**src/rtl/riscv_pkg.sv**
```systemverilog
// riscv_pkg: RV32 opcode constants, instruction format enum and classifier shared by decoder and encoder.
package riscv_pkg;
  localparam logic [6:0] OP_R      = 7'b0110011;
  localparam logic [6:0] OP_S      = 7'b0100011;
  localparam logic [6:0] OP_B      = 7'b1100011;
  localparam logic [6:0] OP_LUI    = 7'b0110111;
  localparam logic [6:0] OP_JAL    = 7'b1101111;
  localparam logic [6:0] OP_IMM    = 7'b0010011;
  localparam logic [6:0] OP_LOAD   = 7'b0000011;
  localparam logic [6:0] OP_LOADFP = 7'b0000111;
  localparam logic [6:0] OP_SYSTEM = 7'b1110011;
  localparam logic [6:0] OP_JALR   = 7'b1100111;
  typedef enum logic [2:0] {FMT_R, FMT_I, FMT_S, FMT_B, FMT_U, FMT_J} fmt_e;
  function automatic fmt_e classify(input logic [6:0] op);
    return op == OP_R   ? FMT_R :
           op == OP_S   ? FMT_S :
           op == OP_B   ? FMT_B :
           op == OP_LUI ? FMT_U :
           op == OP_JAL ? FMT_J : FMT_I;
  endfunction
endpackage

```
**src/rtl/instr_pack.sv**
```systemverilog
// instr_pack: combinational field packing and immediate range check for one instruction.
module instr_pack
  import riscv_pkg::*;
(
  input  logic [6:0]  opcode,
  input  logic [4:0]  rd,
  input  logic [2:0]  func3,
  input  logic [4:0]  rs1,
  input  logic [4:0]  rs2,
  input  logic [6:0]  func7,
  input  logic [31:0] imm,
  output logic [31:0] instr,
  output logic        err
);
  fmt_e fmt;
  logic signed [31:0] simm;
  always_comb begin
    fmt  = classify(opcode);
    simm = imm;
    unique case (fmt)
      FMT_R:   instr = {func7, rs2, rs1, func3, rd, opcode};
      FMT_S:   instr = {imm[11:5], rs2, rs1, func3, imm[4:0], opcode};
      FMT_B:   instr = {imm[12], imm[10:5], rs2, rs1, func3, imm[4:1], imm[11], opcode};
      FMT_U:   instr = {imm[31:12], rd, opcode};
      FMT_J:   instr = {imm[20], imm[10:1], imm[11], imm[19:12], rd, opcode};
      default: instr = {imm[11:0], rs1, func3, rd, opcode};
    endcase
    unique case (fmt)
      FMT_R:   err = 1'b0;
      FMT_B:   err = imm[0] || simm < -32'sd4096 || simm > 32'sd4094;
      FMT_U:   err = imm[11:0] != 12'd0;
      FMT_J:   err = imm[0] || simm < -32'sd1048576 || simm > 32'sd1048574;
      default: err = simm < -32'sd2048 || simm > 32'sd2047;
    endcase
  end
endmodule

```
**src/rtl/instr_encoder.sv**
```systemverilog
// instr_encoder: ready/valid wrapper around instr_pack with a 1-deep output register,
// byte-address counter and saturating error counter.
module instr_encoder
  import riscv_pkg::*;
#(
  parameter int ADDR_W    = 10,
  parameter int BASE_ADDR = 0
) (
  input  logic              clk,
  input  logic              rst,
  input  logic              in_valid,
  output logic              in_ready,
  input  logic [6:0]        opcode,
  input  logic [4:0]        rd,
  input  logic [2:0]        func3,
  input  logic [4:0]        rs1,
  input  logic [4:0]        rs2,
  input  logic [6:0]        func7,
  input  logic [31:0]       imm,
  output logic              out_valid,
  input  logic              out_ready,
  output logic [31:0]       out_instr,
  output logic [ADDR_W-1:0] out_addr,
  output logic              out_err,
  output logic [7:0]        err_count,
  input  logic              clear
);
  localparam logic [ADDR_W-1:0] BASE = ADDR_W'(BASE_ADDR);
  logic [31:0]       instr;
  logic              err;
  logic              accept;
  logic [ADDR_W-1:0] next_addr;
  instr_pack u_pack (
    .opcode(opcode),
    .rd(rd),
    .func3(func3),
    .rs1(rs1),
    .rs2(rs2),
    .func7(func7),
    .imm(imm),
    .instr(instr),
    .err(err)
  );
  assign in_ready = !clear && (!out_valid || out_ready);
  assign accept   = in_valid && in_ready;
  always_ff @(posedge clk or posedge rst) begin
    if (rst) begin
      out_valid <= 1'b0;
      out_instr <= '0;
      out_addr  <= BASE;
      out_err   <= 1'b0;
      err_count <= '0;
      next_addr <= BASE;
    end else if (clear) begin
      out_valid <= 1'b0;
      err_count <= '0;
      next_addr <= BASE;
    end else if (accept) begin
      out_valid <= 1'b1;
      out_instr <= instr;
      out_addr  <= next_addr;
      out_err   <= err;
      next_addr <= next_addr + ADDR_W'(4);
      if (err && err_count != 8'hFF) err_count <= err_count + 8'd1;
    end else if (out_ready) begin
      out_valid <= 1'b0;
    end
  end
endmodule

```
**config.mk**
```make
export PLATFORM = asap7
export DESIGN_NAME = instr_encoder
export DESIGN_NICKNAME = d
export VERILOG_FILES = /design/src/rtl/riscv_pkg.sv /design/src/rtl/instr_pack.sv /design/src/rtl/instr_encoder.sv
export SDC_FILE = /design/constraint.sdc
export NUM_CORES = 1
export LEC_CHECK = 0
export ABC_CLOCK_PERIOD_IN_PS = 260
export BUFFER_PORTS_ARGS = -buffer_cell BUFx2_ASAP7_75t_R
export CAP_MARGIN = 0
export CORE_MARGIN = 1.2
export CORE_UTILIZATION = 50
export CORNER = BC
export CTS_BUF_LIST = BUFx16f_ASAP7_75t_R
export DETAILED_ROUTE_END_ITERATION = 7
export PLACE_DENSITY = 0.83
export SLEW_MARGIN = 20
export SYNTH_ARGS = -nofsm -noshare
export SYNTH_HDL_FRONTEND = slang
export SYNTH_SLANG_ARGS = --single-unit
```
**constraint.sdc**
```tcl
# times in ps, capacitances in fF
create_clock -name clk -period 260 [get_ports clk]
set_input_delay 13 -clock clk [delete_from_list [all_inputs] [get_ports clk]]
set_output_delay 13 -clock clk [all_outputs]
set_load 2 [all_outputs]
```
**Word-level counts from Yosys, hierarchy flattened**

Cells that the tools add are included.

- Bits of input ports: 69
- Logic and storage cells: 58
- Bits in registers: 62

- Reductions and logical operators: 18
- Muxes and demuxes: 15
- Equal/unequal tests: 10
- Order comparisons: 6
- $add $sub $neg: 2
- Bitwise logic cells: 1

Operator list:

| kind | count |
|---|---|
| $pmux W32 S5 | 1 |
| $gt A32 B12 Y1 const B | 1 |
| $gt A32 B13 Y1 const B | 1 |
| $gt A32 B21 Y1 const B | 1 |
| $lt A32 B12 Y1 const B | 1 |
| $lt A32 B13 Y1 const B | 1 |
| $lt A32 B21 Y1 const B | 1 |
| $mux W8 | 3 |
| $eq A7 B6 Y1 const B | 3 |
| $mux W10 | 2 |
| $mux W3 | 5 |
| $eq A7 B7 Y1 const B | 2 |
| $reduce_bool A12 Y1 | 1 |
| $add A10 B3 Y10 const B | 1 |
| $add A8 B1 Y8 const B | 1 |
| $ne A8 B8 Y1 const B | 1 |
| $eq A3 B2 Y1 const B | 2 |
| $eq A3 B3 Y1 const B | 2 |
| $logic_or A1 B1 Y1 | 6 |
| $pmux W1 S4 | 1 |
| $reduce_and A2 Y1 | 2 |
| $reduce_bool A2 Y1 | 2 |
| $logic_and A1 B1 Y1 | 3 |
| $logic_not A3 Y1 | 1 |
| other kinds (4) | 7 |

**Depth between registers and ports, before layout**

Gate-level depths: netlist (run 1).

- Depth in word-level cells: 12
- Gate-level depth with buffers: 9

**By module**

Synthesis (run 1) repeated with hierarchy kept, for this count alone.

- Cells, all modules: 383
- Area, all modules: 51.380 um^2

By module, submodules not included:

| module | times used | cells each | area each (um^2) |
|---|---|---|---|
| instr_encoder | 1 | 274 | 39.978 |
| instr_pack | 1 | 109 | 11.402 |

**Worst setup path after synthesis (run 1)**

OpenSTA, ideal clock, no wires.

- Kind: flip-flop to flip-flop
- Start point: register err_count[1]
- End point: register err_count[5]
- Clock period less this slack: 226.2 ps
- Path buffers: 1
- Stages on the path, launching flop included: 9
- Library setup time: 14.8 ps
- Setup slack: 33.8 ps
- Data arrival time: 211.4 ps
- Cells stage by stage: DFFASRHQNx1 > OR3x1 > OR2x2 > OR3x1 > OR3x1 > OA211x2 > BUFx6f > NAND3x1 > AND3x2

- Longest elaborated chain between the ends: 4
- Elaborated cells on any way between the ends: 8
- Classes of those cells: add/sub (1); eq/ne (1); mux (3); reduce/logical (3)

RTL lines:

| item | line | RTL |
|---|---|---|
| start: declaration | instr_encoder.sv:25 | `output logic [7:0] err_count,` |
| start signal: assignment | instr_encoder.sv:64 | `if (err && err_count != 8'hFF) err_count <= err_count + 8'd1;` |
| $add A8 B1 Y8 / $ne A8 B8 Y1 (equally long branches) | instr_encoder.sv:64 |  |
| $mux W8 / $logic_and A1 B1 Y1 (equally long branches) | instr_encoder.sv:64 |  |
| $mux W8 / $reduce_bool A2 Y1 (equally long branches) | n/a |  |
| $mux W8 / $reduce_and A2 Y1 (equally long branches) | n/a |  |

Parallel ways exist; a longest one is shown, timed or not. The select of a mux whose other input is x is not followed.
A chain may end at the register's enable or synchronous reset.

**Final worst setup path (run 1)**

Same ends and word-level chain as after synthesis.

==> results of run 1 <==
## registers in the layout, summed over array words and instances, names as in the netlist
| register | flops |
|---|---|
| err_count | 8 |
| out_err | 1 |
| out_addr | 8 |
| out_valid | 1 |
| next_addr | 8 |
| out_instr | 32 |
## per-layer routing
metal  vias up  GRT usage  share of wire
M1        1555          -              -
M2        2098     0.1823           0.31
M3         297     0.1971           0.51
M7           -          0              0
M4          90    0.04162           0.12
M5           0    0.04075          0.064
M6           0          0              0
## power groups by stage
| stage | clock network [mW] | registers, mW | logic, mW |
|---|---|---|---|
| after global placement | 0 | 0.348 | 0.232 |
| after floorplan | 0 | 0.346 | 0.151 |
| after global routing | 0.506 | 0.347 | 0.249 |
| after detailed placement | 0 | 0.349 | 0.235 |
| final | 0.492 | 0.345 | 0.237 |
| after CTS | 0.493 | 0.345 | 0.238 |
## timing repair
action / CTS / global route
endpoints found under the hold margin: 8 / 0
hold buffers: 8 / 0
setup buffers: 0 / 0
## logic make-up after synthesis
| logic type | count (synthesis) | synth area share |
|---|---|---|
| flops | 58 | 0.4438 |
| simple gates | 114 | 0.2178 |
| other cells | 2 | 0.001766 |
| xor+xnor | 2 | 0.006474 |
| buf+inv | 92 | 0.09388 |
| compound gates | 103 | 0.2363 |
## worst paths after layout
check / from / endpoint / depth (start not counted)
hold reg to reg: out_instr[14] / out_instr[14] / 1
setup / recovery: err_count[1] / err_count[5] / 7
min in group asynchronous: rst / out_instr[17] / 3
hold / removal: opcode[6] / out_instr[6] / 2
max in group asynchronous: rst / out_instr[23] / 3
setup reg to reg: err_count[1] / err_count[5] / 7
## layout by cell type (no fill, tap or decap), types with 7 or more instances in the layout
cell type and count:
DFFASRHQNx1 58, AO221x1 11, BUFx2 127, OA211x2 10, BUFx16f 9, AND4x1 7, AOI21x1 11, AO21x1 21
INVx1 73, AND2x2 12, AND3x1 11, NAND2x1 34, NOR2x1 9, TIEHIx1 58, OR4x1 10, OR3x1 13
OA21x2 38
## worst max-delay path: stages, from the launching register on
cell,delay [ps]
DFFASRHQNx1,46
OR3x1,27
OR2x2,20
OR3x1,24
OR3x1,21
OA211x2,42
NAND3x1,22
AND3x2,22
## per-stage QoR
stage	total power [mW]	area (µm²)	cells	util	worst slack (ps)
2_1_floorplan	0.4971	52.08	429	-	33.79
3_3_place_gp	0.5798	61.89	606	0.6444	15.76
3_5_place_dp	0.5834	61.89	606	0.6444	13.21
4_1_cts	1.076	65.83	630	0.6853	20.65
5_1_grt	1.102	65.83	630	0.6853	14.67
6_report	1.074	65.83	630	0.6853	19.01
## final cells by class
cell class | count | area (µm²)
well taps | 72 | 2.100
multi-input cells | 219 | 22.82
flip-flops and latches | 58 | 21.99
inverters | 73 | 3.193
tie cells | 60 | 2.624
clock inverters | 7 | 0.4666
fillers | 550 | 30.22
repair buffers | 132 | 9.754
clock buffers | 9 | 2.887
==> metrics, run 1 <==
fraction of layout cells with a size suffix above 1 0.4068; actual slew at the worst max-slew pin 145.1 ps; grt ovf 0; critical path arrival 262 ps; Final Routed Wirelength 1166 µm; clk slew on worst S/H paths 8 ps; CTS root buffer BUFx16f; initial core utilization 0.5158; r2r setup slk 19 ps; clock skew 2.560 ps; Yosys warning count 1; Max-cap violations 0; final period utilization 0.9269; total CTS buffers 9; status finished, final reports clean; Worst Setup End Kind flop; count leader, synth INVx1; Sw Ratio 0.2929; Area Overhead vs Synth 32.87%; post-CTS sizing 0; Clk pwr share 0.458; top-area cell type share of the netlist area 0.4438; Crit Path Max Fanout 13; vias in the first global route approximately 4,000; number of synthesized register bits 58; Seq/Total Area, Yosys 0.4438; I/O pin count between 100 and 150; largest net degree at the start of global routing 59; Syn Inst Count 371; RSZ-0062 raised after global routing no; CTS tree done; Syn Area/Cell 0.1335 µm²; Die Area around 150 µm²; Post-route DRC 0; worst-case vdd ir drop 6.592 mV; synthesized cell area 49.54 µm²; startpoint types flop; DRT antenna net count 0; Die Y-Extent approximately 12 µm; Sw Pwr 314.5 µW; clock tree sinks 58; # port buffers 119; LEAKAGE 33.71 nW; first-pass GRT wire length 1849 µm; Rows 36; relative slew slack 0.5465; via count 4,040; DRT iter0 DRCs approximately 130; core area 96.05 µm²; top post-synthesis cells by count INVx1 (73), DFFASRHQNx1 (58), OA21x2 (38), NAND2x1 (34), AO21x1 (21); Tmin final 241.0 ps; DR pass1 iterations 4; M3 WL post-DR 592 µm; H-tree levels 3; fin. max-slew vios 0; diodes inserted 0; Gate power share 0.220; HPWL Detailed 919.8 µm; all-layer global routing usage 0.09422; Die X 12.35 µm; Placer Congestion 0.5498; Final Hold Violating Endpoints 0; Via density 6.413; worst hold slack between 1 and 1.5 ps; Yosys top cell by area DFFASRHQNx1; Avg WL per Cell 1.851 µm; CTS max path bufs 2; Flop pwr share 0.321; top area cells in the synthesized netlist DFFASRHQNx1 (44%), OA21x2 (7.8%), INVx1 (6.4%), NAND2x1 (6.0%), AO21x1 (3.7%); Yosys cell types 36; Post-synth ARST share 1.000; P per Cell Area 16,310 nW/µm²; Critical Path RT 281 ps; fmax 4150 MHz; M4 wire len approximately 140 µm; Worst Hold Class in2reg; Setup TNS Final 0 ps; WL M2 359 µm; Crit Path Category reg2reg; nets@finish 622; setup violators final 0; Worst-Skew Late Latency 36 ps; Int Power 759.1 µW; Post-synth top flop DFFASRHQNx1
(Power assumes the default switching activity.)
==> run 2, diff against run 1 <==
--- a/config.mk
+++ b/config.mk
@@ -5,6 +5,7 @@
 export SDC_FILE = /design/constraint.sdc
 export NUM_CORES = 1
 export LEC_CHECK = 0
+export ABC_AREA = 1
 export ABC_CLOCK_PERIOD_IN_PS = 260
 export BUFFER_PORTS_ARGS = -buffer_cell BUFx2_ASAP7_75t_R
 export CAP_MARGIN = 0
@@ -13,7 +14,7 @@
 export CORNER = BC
 export CTS_BUF_LIST = BUFx16f_ASAP7_75t_R
 export DETAILED_ROUTE_END_ITERATION = 7
-export PLACE_DENSITY = 0.83
+export PLACE_DENSITY = 0.81
 export SLEW_MARGIN = 20
 export SYNTH_ARGS = -nofsm -noshare
 export SYNTH_HDL_FRONTEND = slang
==> metrics, run 2 <==
Syn Inst Count around 450; # port buffers 119; initial core utilization 0.5212; H-tree levels 3; worst path cell trace NOR2x1, AND2x2, NAND2x1, NOR2x1, NAND2x1, NOR2x1, AO21x1, AOI21x1, NAND2x1, OAI21x1; Area Overhead vs Synth 28.97%; slowest CP cell DFFASRHQNx1; Post-route DRC 0; Final Hold Violating Endpoints 0; fillers 601; Critical Path RT 282 ps; Tmin final between 200 and 250 ps; top-area cell type share of the netlist area 0.3905; Final Util 0.6722; worst-case vdd ir drop 8.013 mV; CTS tree done; max reg flops 32; Clk pwr share 0.456; startpoint types flop; Yosys top cell by area DFFASRHQNx1; Flop pwr share 0.297; fin. max-slew vios 0; via count 4,511; diodes inserted 0; all-layer global routing usage 0.09306; RSZ-0062 raised after global routing no; Post-synth ARST share 1.000; vias in the first global route 4,417; core area approximately 110 µm²; first-pass GRT wire length 2031 µm; LEAKAGE ~37 nW; CTS max path bufs 2; setup bufs post-CTS 0; Rows 38; DRT iter0 DRCs 116; Crit Path Max Fanout 7; Crit Path Category reg2reg; HPWL Detailed 998.1 µm; clk slew on worst S/H paths 8 ps; fraction of layout cells with a size suffix above 1 0.3491; nets@finish 697; DRT antenna net count 0; Max-cap violations 0; synthesized cell area ~56 µm²; Worst Setup End Kind flop; grt ovf 0; top post-synthesis cells by count INVx1 (84), DFFASRHQNx1 (58), NOR2x1 (49), NAND2x1 (45), AO21x1 (39); commonest non-fill, non-tap cells in the layout BUFx2 (123), INVx1 (85), DFFASRHQNx1 (58), TIEHIx1 (58), NOR2x1 (49); Die Y-Extent 13.01 µm; Post-synth top flop DFFASRHQNx1; status finished, final reports clean; top area cells in the synthesized netlist DFFASRHQNx1 (39%), NOR2x1 (7.6%), NAND2x1 (7.0%), INVx1 (6.5%), AO21x1 (6.1%); Setup TNS Final 0 ps; Gate power share 0.247; Syn Area/Cell about 0.13 µm²; P per Cell Area 14,900 nW/µm²; multi-input logic area 29.00 µm²; Int Power 744.6 µW; Avg WL per Cell 1.781 µm; I/O pin count 122; clock skew 2.489 ps; Final Routed Wirelength 1263 µm; number of synthesized register bits 58; fmax 4206 MHz; Seq/Total Area, Yosys 0.3905; CTS root buffer BUFx16f; clock tree sinks 58; Worst Hold Class in2reg; hold_buf cts 4; Die X 13.01 µm; count leader, synth INVx1; Sw Pwr 337.5 µW; final period utilization 0.9145; actual slew at the worst max-slew pin about 140 ps; Worst-Skew Late Latency 38 ps; largest register by flop count out_instr; CP peak stage delay 52 ps; PnR Total Power around 1.1 mW; Via density 6.362; relative slew slack 0.5775; most common cell after layout, fill and taps aside BUFx2; total CTS buffers 9; DR pass1 iterations 4; post-CTS sizing 0; Yosys warning count 1; Sw Ratio 0.3119; largest net degree at the start of global routing 42; setup violators final 0; Placer Congestion 0.5383; register area 21.99 µm²; Die Area 169.3 µm²; critical path arrival around 260 ps; Yosys cell types 34
## run 2: cell types whose count changed after synthesis, moves of 8 or more
cell	change
OA22x2	+9
OAI21x1	+14
OA21x2	-13
OR3x1	-13
NOR2x1	+40
AND3x1	+12
AO21x1	+18
INVx1	+11
OA211x2	-8
NAND2x1	+11
## run 2: final timing paths
path	startpoint	slack (ps)	end	cells past startpoint
setup / recovery	err_count[1]	22	err_count[4]	10
hold / removal	rs2[0]	2	out_instr[20]	4
setup reg to reg	err_count[1]	22	err_count[4]	10
hold reg to reg	err_count[3]	38	err_count[3]	1
max in group asynchronous	rst	173	out_instr[19]	3
min in group asynchronous	rst	8	out_instr[8]	2
## run 2: stage by stage
stage,instance area [µm²],hold slack (ps),cells,worst slack (ps)
final,72.62,1.995,709,22.24
after global routing,72.62,1.882,709,8.964
after CTS,72.62,0.2374,709,21.55
after detailed placement,68.99,28.80,689,24.14
after global placement,68.99,27.95,689,28.75
after floorplan,58.84,14.99,505,37.37
## run 2: routing by layer
| layer | global-route usage | wire [µm] |
|---|---|---|
| M2 | 0.2026 | 456 |
| M4 | 0.04314 | 163 |
| M3 | 0.1796 | 584 |
| M6 | 0 | 0 |
| M5 | 0.03289 | 58 |
| M7 | 0 | 0 |
## run 2: cell type report
class                           count  area share
Multi-Input combinational cell    282      0.3993
Clock buffer                        9     0.03975
Timing Repair Buffer              126      0.1279
Inverter                           91     0.05742
Sequential cell                    58      0.3027
Tap cell                           76     0.03052
Clock inverter                      7    0.006224
Tie cell                           60     0.03614
## run 2: cells by family (layout without fill, tap and decap cells)
kind of cell / after synthesis / after routing / synth area share
and+or+nand+nor: 154 / 154 / 0.2584
AOI/OAI and AO/OA: 121 / 121 / 0.2367
buffers and inverters: 105 / 233 / 0.09296
DFF: 58 / 58 / 0.3905
xor gates and xnor gates: 7 / 7 / 0.01994
other: 2 / 60 / 0.001554
## run 2: power groups by stage
stage / sequential, mW / clock [mW] / combinational, mW
6_report: 0.321 / 0.493 / 0.268
5_1_grt: 0.323 / 0.507 / 0.282
4_1_cts: 0.322 / 0.495 / 0.269
3_5_place_dp: 0.325 / 0 / 0.267
3_3_place_gp: 0.324 / 0 / 0.264
2_1_floorplan: 0.323 / 0 / 0.175
## run 2: critical path, delay by kind of cell (launching register included)
kind	cells	cell delay, ps
flops	1	52
compound gates	3	65
simple gates	7	102
==> run 3, diff against run 2 <==
--- a/config.mk
+++ b/config.mk
@@ -5,7 +5,6 @@
 export SDC_FILE = /design/constraint.sdc
 export NUM_CORES = 1
 export LEC_CHECK = 0
-export ABC_AREA = 1
 export ABC_CLOCK_PERIOD_IN_PS = 260
 export BUFFER_PORTS_ARGS = -buffer_cell BUFx2_ASAP7_75t_R
 export CAP_MARGIN = 0
@@ -14,8 +13,10 @@
 export CORNER = BC
 export CTS_BUF_LIST = BUFx16f_ASAP7_75t_R
 export DETAILED_ROUTE_END_ITERATION = 7
-export PLACE_DENSITY = 0.81
+export PLACE_DENSITY = 0.82
 export SLEW_MARGIN = 20
 export SYNTH_ARGS = -nofsm -noshare
 export SYNTH_HDL_FRONTEND = slang
+export SYNTH_HIERARCHICAL = 1
+export SYNTH_MINIMUM_KEEP_SIZE = 0
 export SYNTH_SLANG_ARGS = --single-unit
==> metrics, run 3 <==
status finished, final reports clean; Final Util 0.6865; number of synthesized register bits 58; critical path arrival 248 ps; RSZ-0062 raised after global routing no; vias in the first global route 4,054; DR pass1 iterations 4; CTS root buffer BUFx16f; M4 wire len approximately 150 µm; Crit Path Max Fanout 8; top post-synthesis cells by count INVx1 (63), DFFASRHQNx1 (58), OA21x2 (46), OR2x2 (37); setup bufs post-CTS 0; Worst Hold Class in2async; Crit Path Category in2reg; relative slew slack 0.4978; Die Area 157.2 µm²; Placer Congestion 0.5874; diodes inserted 0; HPWL Detailed ~950 µm; CTS tree done; setup violators final 0; multi-input logic area 24.73 µm²; final period utilization 0.8417; initial core utilization 0.5263; synthesized cell area 51.38 µm²; clock tree sinks 58; register area 21.99 µm²; top area cells in the synthesized netlist DFFASRHQNx1 (43%), OA21x2 (9.1%), OR2x2 (6.3%), INVx1 (5.4%), AND2x2 (3.7%); hold_buf cts 2; DRT antenna net count 0; slowest CP cell OR5x2; Yosys top cell by area DFFASRHQNx1; LEAKAGE 35.23 nW; Area Overhead vs Synth 30.45%; worst-case vdd ir drop ~6.0 mV; via count 4,203; clock skew 2.530 ps; Setup TNS Final 0 ps; Via density 6.640; WL M2 415 µm; actual slew at the worst max-slew pin between 150 and 200 ps; Yosys warning count 33; Final Hold Violating Endpoints 0; clk slew on worst S/H paths 7 ps; Avg WL per Cell about 1.9 µm; Critical Path RT approximately 290 ps; worst r2r path cells 5; fmax 4569 MHz; r2r endpoint out_instr[18]; Syn Inst Count 383; Die X about 13 µm; Syn Area/Cell 0.1342 µm²; max reg flops 32; worst path cell trace BUFx2, AND3x4, AND4x2, AND2x2, OA211x2, AO211x2, INVx1, OR5x2, OR3x1, OA211x2; Worst-Skew Late Latency between 30 and 40 ps; largest register by flop count out_instr; commonest non-fill, non-tap cells in the layout BUFx2 (121), INVx1 (63), DFFASRHQNx1 (58), TIEHIx1 (58), OA21x2 (46); post-CTS sizing 0; Final Routed Wirelength 1204 µm; first-pass GRT wire length 1882 µm; Post-route DRC 0; Yosys cell types 40; fraction of layout cells with a size suffix above 1 0.4848; Rows 36; grt ovf 0; total CTS buffers 9; M3 WL post-DR between 500 and 600 µm; all-layer global routing usage 0.09435; # port buffers 119; r2r setup slk 50 ps; top-area cell type share of the netlist area 0.4279; cell repeated most along the worst path OA211x2; Max-cap violations 0; H-tree levels 3; CTS max path bufs 2; count leader, synth INVx1; Seq/Total Area, Yosys 0.4279; largest net degree at the start of global routing 59; CP peak stage delay about 43 ps; reg2reg start out_valid; startpoint types input pin; Post-synth top flop DFFASRHQNx1; fillers about 530; I/O pin count 122; most common cell after layout, fill and taps aside BUFx2; P per Cell Area 15,880 nW/µm²; Die Y-Extent 12.54 µm; Worst Setup End Kind flop; core area 97.63 µm²; fin. max-slew vios 0; Tmin final 218.8 ps; Post-synth ARST share 1.000; nets@finish 627; DRT iter0 DRCs 117
run 3: cell count changes in the layout (fill, tap and decap cells not counted), sizes merged, moves of 11 or more:
cell,before,now
OR2,2,37
OA21,25,46
AND3,23,6
OR4,3,14
OAI21,17,5
NAND2,50,14
AO21,39,22
NOR2,51,9
INV,98,69
run 3: layer usage:
| layer | global-route usage | share of wire | vias up |
|---|---|---|---|
| M5 | 0.05533 | 0.10 | 2 |
| M7 | 0 | 0 | - |
| M6 | 0 | 0 | 0 |
| M1 | - | - | 1584 |
| M3 | 0.1694 | 0.43 | 314 |
| M2 | 0.2097 | 0.34 | 2204 |
| M4 | 0.03501 | 0.12 | 99 |
run 3: how the worst max path moves through the flow:
stage	slack [ps]	cells past startpoint	end	startpoint
2_1_floorplan	31	9	err_count[4]	opcode[0]
3_3_place_gp	11	10	err_count[4]	opcode[1]
3_5_place_dp	8	10	err_count[4]	opcode[1]
4_1_cts	43	10	err_count[4]	opcode[1]
5_1_grt	37	10	err_count[4]	opcode[1]
6_report	41	10	err_count[4]	opcode[1]
run 3: stage by stage:
stage	power (mW)	area [µm²]	std cells	hold slack [ps]	worst slack, ps
2_1_floorplan	0.5009	53.92	441	17.90	30.86
3_3_place_gp	0.5872	63.69	617	32.57	11.46
3_5_place_dp	0.5900	63.69	617	32.97	8.047
4_1_cts	1.068	67.02	633	3.885	43.38
5_1_grt	1.092	67.02	633	4.728	37.43
6_report	1.064	67.02	633	5.274	41.15
run 3: cell type report:
| class | count | share of cell area |
|---|---|---|
| inverters | 64 | 0.04198 |
| flip-flops and latches | 58 | 0.3280 |
| tie cells | 60 | 0.03916 |
| clock inverters | 5 | 0.004568 |
| well taps | 72 | 0.03132 |
| multi-input cells | 236 | 0.3689 |
| clock buffers | 9 | 0.04307 |
| repair buffers | 129 | 0.1429 |
run 3: report_power, final:
| part | switching, mW | internal, mW |
|---|---|---|
| Sequential | 0.0154 | 0.321 |
| Combinational | 0.125 | 0.124 |
| Clock | 0.159 | 0.319 |
run 3: cells by family (layout without fill, tap and decap cells):
group,Yosys count,count (layout),synth area share
buf+inv,87,207,0.08910
other cells,2,60,0.001703
compound gates,97,97,0.2074
xor+xnor,4,4,0.01249
simple gates,135,135,0.2614
flops,58,58,0.4279
run 3: worst max-delay path: cells and delay by family:
family	cells	cell delay (ps)
compound gates	3	65
buf+inv	2	26
simple gates	5	141
